<file path="src/rtl/scarf_bram_wide.sv">
// SCARF slave bridging the UART byte stream to a simple-dual-port block RAM with
// multi-byte words, multi-byte addresses, wrap/saturate addressing and read prefetch.
module scarf_bram_wide #(
    parameter logic [6:0]            SLAVE_ID    = 7'h02,
    parameter int unsigned           ADDR_WIDTH  = 13,
    parameter int unsigned           DATA_BYTES  = 1,
    parameter int unsigned           RD_LATENCY  = 1,
    parameter logic [ADDR_WIDTH-1:0] MAX_ADDRESS = {ADDR_WIDTH{1'b1}},
    parameter bit                    WRAP_EN     = 1'b0
) (
    input  logic                    clk,
    input  logic                    rst_sync,
    input  logic [7:0]              data_in,
    input  logic                    data_in_valid,
    input  logic                    data_in_finished,
    input  logic [6:0]              slave_id,
    input  logic                    rnw,
    output logic [7:0]              read_data_out,
    input  logic [8*DATA_BYTES-1:0] bram_read_data,
    output logic [8*DATA_BYTES-1:0] bram_write_data,
    output logic [ADDR_WIDTH-1:0]   bram_addr,
    output logic                    bram_wen,
    output logic                    bram_ren,
    output logic                    addr_limit
);

    localparam int unsigned ADDR_BYTES = (ADDR_WIDTH + 7) / 8;
    localparam int unsigned DW         = 8 * DATA_BYTES;
    localparam int unsigned ACW        = (ADDR_BYTES > 1) ? $clog2(ADDR_BYTES) : 1;
    localparam int unsigned BIW        = (DATA_BYTES > 1) ? $clog2(DATA_BYTES) : 1;

    typedef enum logic [1:0] {StAddr, StWdata, StRfetch, StRdata} state_e;

    state_e                  state_q, state_d;
    logic [ACW-1:0]          addr_cnt_q, addr_cnt_d;
    logic [BIW-1:0]          byte_idx_q, byte_idx_d;
    logic [ADDR_WIDTH-1:0]   addr_q, addr_d;
    logic [DW-1:0]           wdata_q, wdata_d;
    logic [DW-1:0]           rbuf_q, rbuf_d;
    logic [1:0]              lat_q, lat_d;
    logic                    wen_q, wen_d;
    logic                    ren_q, ren_d;
    logic                    drop_q, drop_d;
    logic                    limit_q, limit_d;
    logic [7:0]              rdo_q, rdo_d;
    logic                    valid_slave, byte_ok, adv, at_limit;

    assign valid_slave = (slave_id == SLAVE_ID);
    assign byte_ok     = valid_slave && data_in_valid;
    assign at_limit    = (addr_q == MAX_ADDRESS) && !WRAP_EN;

    always_comb begin
        state_d    = state_q;
        addr_cnt_d = addr_cnt_q;
        byte_idx_d = byte_idx_q;
        addr_d     = addr_q;
        wdata_d    = wdata_q;
        rbuf_d     = rbuf_q;
        lat_d      = lat_q;
        drop_d     = drop_q;
        limit_d    = limit_q;
        wen_d      = 1'b0;
        ren_d      = 1'b0;
        adv        = 1'b0;
        rdo_d      = 8'h00;

        if (data_in_finished) begin
            state_d    = StAddr;
            addr_cnt_d = '0;
            byte_idx_d = '0;
            addr_d     = '0;
            lat_d      = '0;
            drop_d     = 1'b0;
        end else begin
            // The address moves on the cycle after the write strobe.
            adv = wen_q;
            unique case (state_q)
                StAddr: begin
                    if (byte_ok) begin
                        addr_d = ADDR_WIDTH'({addr_q, data_in});
                        if (addr_cnt_q == '0) begin
                            limit_d = 1'b0;
                            drop_d  = 1'b0;
                        end
                        if (addr_cnt_q == ACW'(ADDR_BYTES - 1)) begin
                            addr_cnt_d = '0;
                            lat_d      = '0;
                            if (rnw) begin
                                state_d = StRfetch;
                                ren_d   = 1'b1;
                            end else begin
                                state_d = StWdata;
                            end
                        end else begin
                            addr_cnt_d = addr_cnt_q + ACW'(1);
                        end
                    end
                end
                StWdata: begin
                    if (byte_ok) begin
                        wdata_d = DW'({wdata_q, data_in});
                        if (byte_idx_q == BIW'(DATA_BYTES - 1)) begin
                            byte_idx_d = '0;
                            wen_d      = !drop_q;
                        end else begin
                            byte_idx_d = byte_idx_q + BIW'(1);
                        end
                    end
                end
                StRfetch: begin
                    if (lat_q == 2'(RD_LATENCY)) begin
                        if (!drop_q) rbuf_d = bram_read_data;
                        state_d = StRdata;
                    end else begin
                        lat_d = lat_q + 2'd1;
                    end
                end
                StRdata: begin
                    if (byte_ok) begin
                        if (byte_idx_q == BIW'(DATA_BYTES - 1)) begin
                            byte_idx_d = '0;
                            adv        = 1'b1;
                            lat_d      = '0;
                            state_d    = StRfetch;
                            ren_d      = !drop_q && !at_limit;
                        end else begin
                            byte_idx_d = byte_idx_q + BIW'(1);
                        end
                    end
                end
                default: state_d = StAddr;
            endcase

            if (adv) begin
                if (addr_q != MAX_ADDRESS) begin
                    addr_d = addr_q + ADDR_WIDTH'(1);
                end else if (WRAP_EN) begin
                    addr_d = '0;
                end else begin
                    limit_d = 1'b1;
                    drop_d  = 1'b1;
                end
            end
        end

        // Output byte is registered from next-state values so it tracks the FSM without lag.
        if (valid_slave) begin
            if (state_d == StAddr && addr_cnt_d == '0) begin
                rdo_d = {1'b0, SLAVE_ID};
            end else if (state_d == StRdata && !drop_d) begin
                for (int i = 0; i < DATA_BYTES; i++) begin
                    if (byte_idx_d == BIW'(i)) rdo_d = rbuf_d[DW-8-8*i +: 8];
                end
            end
        end
    end

    always_ff @(posedge clk or posedge rst_sync) begin
        if (rst_sync) begin
            state_q    <= StAddr;
            addr_cnt_q <= '0;
            byte_idx_q <= '0;
            addr_q     <= '0;
            wdata_q    <= '0;
            rbuf_q     <= '0;
            lat_q      <= '0;
            wen_q      <= 1'b0;
            ren_q      <= 1'b0;
            drop_q     <= 1'b0;
            limit_q    <= 1'b0;
            rdo_q      <= 8'h00;
        end else begin
            state_q    <= state_d;
            addr_cnt_q <= addr_cnt_d;
            byte_idx_q <= byte_idx_d;
            addr_q     <= addr_d;
            wdata_q    <= wdata_d;
            rbuf_q     <= rbuf_d;
            lat_q      <= lat_d;
            wen_q      <= wen_d;
            ren_q      <= ren_d;
            drop_q     <= drop_d;
            limit_q    <= limit_d;
            rdo_q      <= rdo_d;
        end
    end

    assign read_data_out   = rdo_q;
    assign bram_write_data = wdata_q;
    assign bram_addr       = addr_q;
    assign bram_wen        = wen_q && valid_slave;
    assign bram_ren        = ren_q && valid_slave;
    assign addr_limit      = limit_q;

endmodule

</file>
<file path="config.mk">
export PLATFORM = ihp-sg13g2
export DESIGN_NAME = scarf_bram_wide
export DESIGN_NICKNAME = d
export VERILOG_FILES = /design/src/rtl/scarf_bram_wide.sv
export SDC_FILE = /design/constraint.sdc
export NUM_CORES = 1
export LEC_CHECK = 0
export ABC_AREA = 1
export BUFFER_PORTS_ARGS = -buffer_cell sg13g2_buf_4
export CAP_MARGIN = 20
export CORE_AREA = 24 24 128 131
export DETAILED_ROUTE_END_ITERATION = 16
export DIE_AREA = 0 0 152 155
export GPL_ROUTABILITY_DRIVEN = 0
export GPL_TIMING_DRIVEN = 0
export PLACE_DENSITY = 0.69
export SYNTH_ARGS = -nofsm -noshare
export SYNTH_HDL_FRONTEND = slang
export SYNTH_SLANG_ARGS = --single-unit
</file>
<file path="constraint.sdc">
create_clock -name clk -period 3.8 [get_ports clk]
set_clock_uncertainty 0.1 [all_clocks]
set_input_delay 0.38 -clock clk [delete_from_list [all_inputs] [get_ports clk]]
set_output_delay 0.38 -clock clk [all_outputs]
set_load 0.05 [all_outputs]
</file>
---- Yosys cells after proc, flatten, opt, wreduce, memory -nomap -nowiden ----
Index checks and enable logic that the tools add are counted.
cells by class
  add/subtract/negate cells ............... 4
  div/mod/pow operators ................... 0
  multiplexer cells ....................... 62
  magnitude comparators ................... 0
  shifts and indexed selects .............. 0
  multipliers ............................. 0
  reduce and logical (&&, ||, !) cells .... 15
  equality and inequality tests ........... 13
  bitwise gates (word level) .............. 2
operator list
  cell                   count
  $mux 13                5
  $mux 8                 8
  $mux 1                 33
  $mux 2                 13
  $ne 3x3->1 const B     5
  $add 13x1->13 const B  1
  $eq 13x13->1 const B   1
  $ne 13x13->1 const B   1
  $pmux 2 s3             2
  $eq 7x2->1 const B     1
  $eq 2x2->1 const B     3
  $logic_and 1x1->1      6
  $reduce_and 6->1       1
  $eq 2x1->1 const B     2
  $logic_not 2->1        2
  $reduce_bool 4->1      1
  $logic_not 1->1        3
  $reduce_and 3->1       1
  $add 1x1->1 const B    2
  $add 2x1->2 const B    1
  $not 1->1              2
  $pmux 1 s2             1
  $reduce_or 2->1        1
word-level totals
  bits in writable memories ............... 0
  output and inout port bits .............. 32
  memories kept ........................... 0
  register bits after elaboration ......... 47
  ROM bits ................................ 0
  word-level logic and storage cells ...... 108
  latch bits .............................. 0
  bits of input ports ..................... 28

---- Logic depth before layout (Yosys ltp) ----
Gate-level depths: netlist of run 1.
  word-level depth ........................ 12
  gate-level depth with buffers ........... 14
  depth with buffers taken out ............ 14

---- Worst setup path before layout of run 1 ----
Ideal clock, no wire load.
  path kind ............................... register -> register
  from .................................... reg addr_q[0], in the netlist bram_addr[0]
  to ...................................... reg rdo_q[0], in the netlist read_data_out[0]
  stages on the path, launching flop included .. 12
  path buffers ............................ 0
  path slack .............................. 2097 ps
  data required time ...................... 3582 ps
  data arrival time ....................... 1485 ps
  cell sequence ........................... dfrbpq_1 -> nand2_2 -> nor3_2 -> nand3_1 -> nor3_2 -> nand3_1 -> nor3_2 -> nand3_1 -> inv_2 -> nor2b_2 -> nand2_2 -> nor2b_1
on the way
  longest elaborated chain between the ends .. 9
RTL lines
  what                      line  RTL
  start: declaration        37    logic [ADDR_WIDTH-1:0] addr_q, addr_d;
  start signal: assignment  176   addr_q <= addr_d;
  $ne 13x13->1              135   if (addr_q != MAX_ADDRESS) begin
  $mux 1                    135
  $mux 1                    134   if (adv) begin
  $mux 1                    67    if (data_in_finished) begin
  $logic_not 1->1           150   end else if (state_d == StRdata && !drop_d) begin
  $logic_and 1x1->1         150
  $mux 8                    150
  $mux 8                    148   if (state_d == StAddr && addr_cnt_d == '0) begin
  $mux 8                    147   if (valid_slave) begin
  named net rdo_d[0]        45    logic [7:0] rdo_q, rdo_d;
  end signal: assignment    184   rdo_q <= rdo_d;
  end: declaration          45
The timed path passes the listed nets, and every way through them passes these cells.
A chain may end at the register's enable or synchronous reset.

---- Final worst setup path of run 1 ----
  from .................................... reg addr_q[1], in the netlist bram_addr[1]
  to ...................................... reg addr_q[5], in the netlist bram_addr[5]
on the way
  longest elaborated chain between the ends .. 4
  elaborated cells between the ends (all ways) .. 5
  those cells by class .................... add/sub: 1; eq/ne: 1; mux: 3
RTL lines
  what                                                  line
  $add 13x1->13 / $ne 13x13->1 (equally long branches)  136, 135
  $mux 13 *                                             135
  $mux 13 *                                             134
  $mux 13 *                                             67
  named net addr_d[5]                                   37
The timed path passes the listed nets; every way through them passes the cells marked *.

==> results of run 1 <==
## registers in the layout, summed over array words and instances (netlist names)
signal           cells
addr_cnt_q           1
addr_limit           1
bram_addr           13
bram_write_data      8
byte_idx_q           1
drop_q               1
lat_q                2
rbuf_q               8
read_data_out        8
ren_q                1
state_q              2
wen_q                1
## worst max-delay path, cell delays in order, from the launching register on
cell      delay [ps]
dfrbpq_1         230
nand2_2          100
nor3_2           150
nand3_1          270
nor3_2           180
nand3_1          160
nor3_2           170
nand2_1          150
nand2_2           70
buf_1            190
nand2b_1          90
a21oi_1           80
## metal layers
metal	vias to the layer above	track usage, %	wire length (µm)
Metal2	869	12.8	4480
Metal4	3	0	159
Metal1	1042	-	-
Metal3	27	8.55	4050
Metal5	-	0	21
## worst min-delay path by stage
| stage | end | slack, ps | depth (start not counted) |
|---|---|---|---|
| 5_1_grt | bram_write_data[5] | 210 | 2 |
| 4_1_cts | addr_limit | 210 | 2 |
| 6_report | lat_q[1] | 200 | 2 |
| 3_3_place_gp | lat_q[1] | 180 | 2 |
| 3_5_place_dp | addr_limit | 180 | 2 |
| 2_1_floorplan | lat_q[1] | 170 | 2 |
## layout by cell type (no fill, tap or decap)
| master | instances |
|---|---|
| nand2_2 | 3 |
| nand2_1 | 35 |
| a21oi_1 | 19 |
| nand4_1 | 2 |
| nand3_1 | 9 |
| inv_2 | 4 |
| inv_1 | 26 |
| nand2b_1 | 4 |
| buf_1 | 21 |
| nor3_1 | 7 |
| xnor2_1 | 3 |
| a221oi_1 | 1 |
| o21ai_1 | 21 |
| buf_2 | 1 |
| buf_4 | 69 |
| nor4_1 | 1 |
| nor2b_1 | 9 |
| nor2b_2 | 1 |
| nor2_1 | 26 |
| nor2_2 | 1 |
| a22oi_1 | 2 |
| dfrbpq_1 | 47 |
| mux2_2 | 7 |
| nor3_2 | 3 |
| a21oi_2 | 1 |
| nand3b_1 | 2 |
| and2_1 | 2 |
| a21o_1 | 2 |
| mux2_1 | 9 |
## final cells by class
type | instances | area (µm²)
Multi-Input combinational cell | 170 | 1670
Fill cell | 631 | 5270
Sequential cell | 47 | 2300
Buffer | 7 | 59.9
Clock inverter | 1 | 5.44
Clock buffer | 9 | 131
Inverter | 29 | 165
Timing Repair Buffer | 75 | 973
## power groups by stage
| stage | clock network (mW) | registers [mW] | logic (mW) |
|---|---|---|---|
| finish | 0.195 | 0.672 | 0.0353 |
| global route | 0.220 | 0.671 | 0.0387 |
| CTS | 0.203 | 0.672 | 0.0360 |
| detailed placement | 0 | 0.681 | 0.0357 |
| global placement | 0 | 0.682 | 0.0325 |
| floorplan | 0 | 0.682 | 0.0122 |
## stage by stage
step                instances  area, µm²
finish                    338       5310
floorplan                 253       4200
global placement          312       5060
detailed placement        328       5170
CTS                       338       5310
global route              338       5310
## cells by family after synthesis
| group | count (synthesis) | share of synthesized area (%) |
|---|---|---|
| compound gates | 46 | 10.5 |
| buf+inv | 36 | 5.36 |
| simple gates | 105 | 21.1 |
| mux | 16 | 7.21 |
| flops | 47 | 54.8 |
| xor+xnor | 3 | 1.04 |
==> flow_summary.ini, run 1 <==
[clocking]
tritoncts = built
clk_latency_ps = 230
numCtsBuffers = 9
cts_num_sinks = 47
cts_resized = 0
clk_pin_slew_ps = 50
root_buffer = buf_4
holdBufCountCts = 0
h-tree-depth = 3
clockBufferDepth = 2
post-cts-setup-buffers = 0

[power]
p_leak_nw = 355
combPwrFrac_pct = 3.9
seqPwrFrac_pct = 74.5
p_int_mw = 0.779
peakVddDrop_mv = 2.02
powerDensity_nw_per_um2 = 170
p_clk_share_pct = 21.6
netSwitchingFraction_pct = 13.7
netSwitchingPower_mw = 0.124
total_power_mw = 0.903

[final_layout]
drive_above_1_share_pct = 26.6
area_growth_pct = 26.4
nets = 367
fin_util_pct = 50.2
antennaDiodeCount = 0

[timing]
finalCriticalPeriod_ps = 2060
max-slew-margin-rel_pct = 90.2
timing.final.crit_share_pct = 54.3
final.setup.worst_slack_ps = 1740
fmax_ghz = 0.485
finalSetupTns_ps = 0
worst_hold_slack_ps = 201
rsz0062_at_grt = false
drv_fanout = 0
finalMaxSlewViolations = 0
hold_viol_final = 0
worst-slew-pin-transition_ps = 245
setup_viol = 0

[min_path]
hp-class = reg2reg
min_from = lat_q[1]

[synth]
synth_most_common_cell = dfrbpq_1
synth.area.top_cells = dfrbpq_1 (55%), nand2_1 (6.0%), o21ai_1 (4.5%)
synth-seq-cells = 47
synth_area_per_cell_um2 = 16.6
ys_seq_area_share_pct = 54.8
postSynthCellCount = 253
ys.flop_type = dfrbpq_1
syn_nets = 281
synth_top_cell_by_area = dfrbpq_1
synth.top_cell.area_share_pct = 54.8
ys_types = 29
synth_area_um2 = 4200
yosysWarnings = 1
synth_common_cells = dfrbpq_1 (47), nand2_1 (35), nor2_1 (26)

[global_route]
grt_pass1_wl_um = 13600
grt_start_max_net_pins = 9
grt_overflow = 0
track_usage_pct = 5.22
grt_pass1_vias = 2059
antenna_found_initial = 0

[routing]
ant_nets = 0
wl_um = 8710
drc = 0
via_per_inst = 5.74
drtPass1Iterations = 4
drt_iter0_markers = 108
wl_per_cell_um = 25.8
vias = 1941

[placed_design]
dp_hpwl_um = 6950
preCtsSetupSlack_ps = 1540
io_buffers = 59

[floorplan]
coreArea_um2 = 10600
chipWidth_um = 152
die_y_um = 155
die-area_um2 = 23600
io-pin-count = 60
rows = 27
initial_core_util_pct = 39.7
nWellTaps = 0

[setup_path]
reg2reg_from = bram_addr[1]
r2r_cells = 11
crit_type = reg2reg
crit_fanout = 8
worstReg2RegEnd = bram_addr[5]
crit_arrival_ps = 2060
cp-endpoint = bram_addr[5]
worstPathRequired_ps = 3800
cp-start-kind = register
startpoint = bram_addr[1]
end_kind = register
r2r_setup_slack_ps = 1740

[outcome]
run_status = complete, no violations

[run]
cap_violations = 0
Note: power is estimated with default switching activity, not from simulation.
==> run 2: changes to the inputs <==
Clock period 3.8 ns to 2 ns, I/O delays scaled along.
==> run 2 against run 1 <==
Net effect:
- register-to-register slack got worse by 1600 ps
- die area did not move
- core utilization rose by 0.15 points
- via count fell by 0.67%
- first-iteration DRC count rose by 18%
- sequential share of layout area fell by 0.13 points
- setup slack got worse by 1600 ps
- critical path depth did not move
- sequential cell count did not move
- largest cell class unchanged
==> flow_summary.ini, run 2 (synthesized netlist as in run 1, its figures left out) <==
[outcome]
run_status = complete, no violations

[floorplan]
io-pin-count = 60
chipWidth_um = 152
rows = 27
die-area_um2 = 23600
coreArea_um2 = 10600
die_y_um = 155
initial_core_util_pct = 39.7
nWellTaps = 0

[clocking]
clockBufferDepth = 2
tritoncts = built
h-tree-depth = 3
root_buffer = buf_4
cts_num_sinks = 47
numCtsBuffers = 9
clk_latency_ps = 230
clk_pin_slew_ps = 50
holdBufCountCts = 0

[power]
total_power_mw = 1.72
p_leak_nw = 354
peakVddDrop_mv = 3.84
powerDensity_nw_per_um2 = 323

[global_route]
use_metal4_pct = 0
busiest_layer = Metal2
grt_overflow = 0
metal3_usage_pct = 8.59
grt_pass1_vias = 2066
antenna_found_initial = 0
grt_start_max_net_pins = 9
track_usage_pct = 5.23
grt_pass1_wl_um = 13700
metal2_usage_pct = 12.8

[routing]
vias = 1928
drtPass1Iterations = 4
drt_iter0_markers = 127
ant_nets = 0
wl_per_cell_um = 25.8
drc = 0
via_per_inst = 5.67
wl_um = 8760

[min_path]
holdPathEnd = bram_write_data[5]
min_path_cells = 2
min_from = data_in[5]
hp-class = in2reg

[timing]
finalSetupTns_ps = 0
timing.final.crit_share_pct = 92.3
drv_fanout = 0
hold_viol_final = 0
worst-slew-pin-transition_ps = 240
final.setup.worst_slack_ps = 153
fmax_ghz = 0.542
max-slew-margin-rel_pct = 90.4
finalCriticalPeriod_ps = 1850
setup_viol = 0
finalMaxSlewViolations = 0
worst_hold_slack_ps = 57.6
rsz0062_at_grt = false

[setup_path]
cp_common_cell = nor3_2
r2r_setup_slack_ps = 150
crit_slowest_cell = dfrbpq_1
crit_fanout = 8
end_kind = register
crit_arrival_ps = 1850
cp-start-kind = register
worstPathRequired_ps = 2000
crit_type = reg2reg
critPathMaxStageDelay_ps = 230
crit_family = simple AND/OR/NAND/NOR gates
crit_chain = nand2_2 -> nor3_2 -> nand3_1 -> nor3_2 -> nand3_1 -> nor3_2 -> nand2_1 -> nand2_2 -> buf_2 -> nand2b_1 -> a21oi_1
r2r_cells = 11
startpoint = bram_addr[1]
reg2reg_from = bram_addr[1]
worstReg2RegEnd = bram_addr[5]
cp.buffers_inverters = 1

[placed_design]
dp_hpwl_um = 6950
preCtsSetupSlack_ps = -79.0
io_buffers = 59
placedCellCount = 328
place_area_um2 = 5170

[final_layout]
fin_util_pct = 50.3
drive_above_1_share_pct = 26.8
final_common_cell = buf_4
antennaDiodeCount = 0
largest_register_ffs = 13
nets = 369
fin_area_um2 = 5330
n_fill_cell = 631
layout_common_cells = buf_4 (69), dfrbpq_1 (47), nand2_1 (35)
area_growth_pct = 26.8
layout.cells.non_filler = 340

[run]
cap_violations = 0
==> run 2: cell types whose count changed in the layout (fill, tap and decap cells not counted) <==
cell and change:
buf_1 +1, buf_2 +1
==> run 2: where the power goes <==
part | internal [mW] | switching, mW
registers | 1.28 | 0.00177
clock network | 0.167 | 0.207
logic | 0.0367 | 0.0303
==> run 2: repair_timing <==
item / 4_1_cts / 5_1_grt
setup buffers: 1 / 1
pin swaps: 1 / 3
resized for setup: 0 / 1
endpoints found under the setup margin: 6 / 8
==> run 2: worst max path at each step <==
stage                  endpoint  slack [ps]  depth (start not counted)
3_5_place_dp       bram_addr[5]         -80                         16
5_1_grt            bram_addr[5]           2                         11
2_1_floorplan  read_data_out[0]         300                         11
6_report           bram_addr[5]         150                         11
4_1_cts            bram_addr[7]          80                         11
3_3_place_gp   read_data_out[3]         180                         11
==> run 2: layer usage <==
metal / wire length, µm / up-vias / part of all wire (%)
Metal5: 0 / - / 0
Metal4: 57 / 0 / 0.65
Metal3: 4110 / 16 / 47
Metal2: 4590 / 870 / 52
Metal1: - / 1042 / -
==> run 2: final cells by class <==
| cell class | instances | area, µm² | area share, % |
|---|---|---|---|
| flip-flops and latches | 47 | 2300 | 43.2 |
| multi-input cells | 170 | 1670 | 31.4 |
| clock buffers | 9 | 131 | 2.45 |
| plain buffers | 7 | 59.9 | 1.12 |
| inverters | 29 | 165 | 3.10 |
| repair buffers | 77 | 989 | 18.6 |
| clock inverters | 1 | 5.44 | 0.102 |
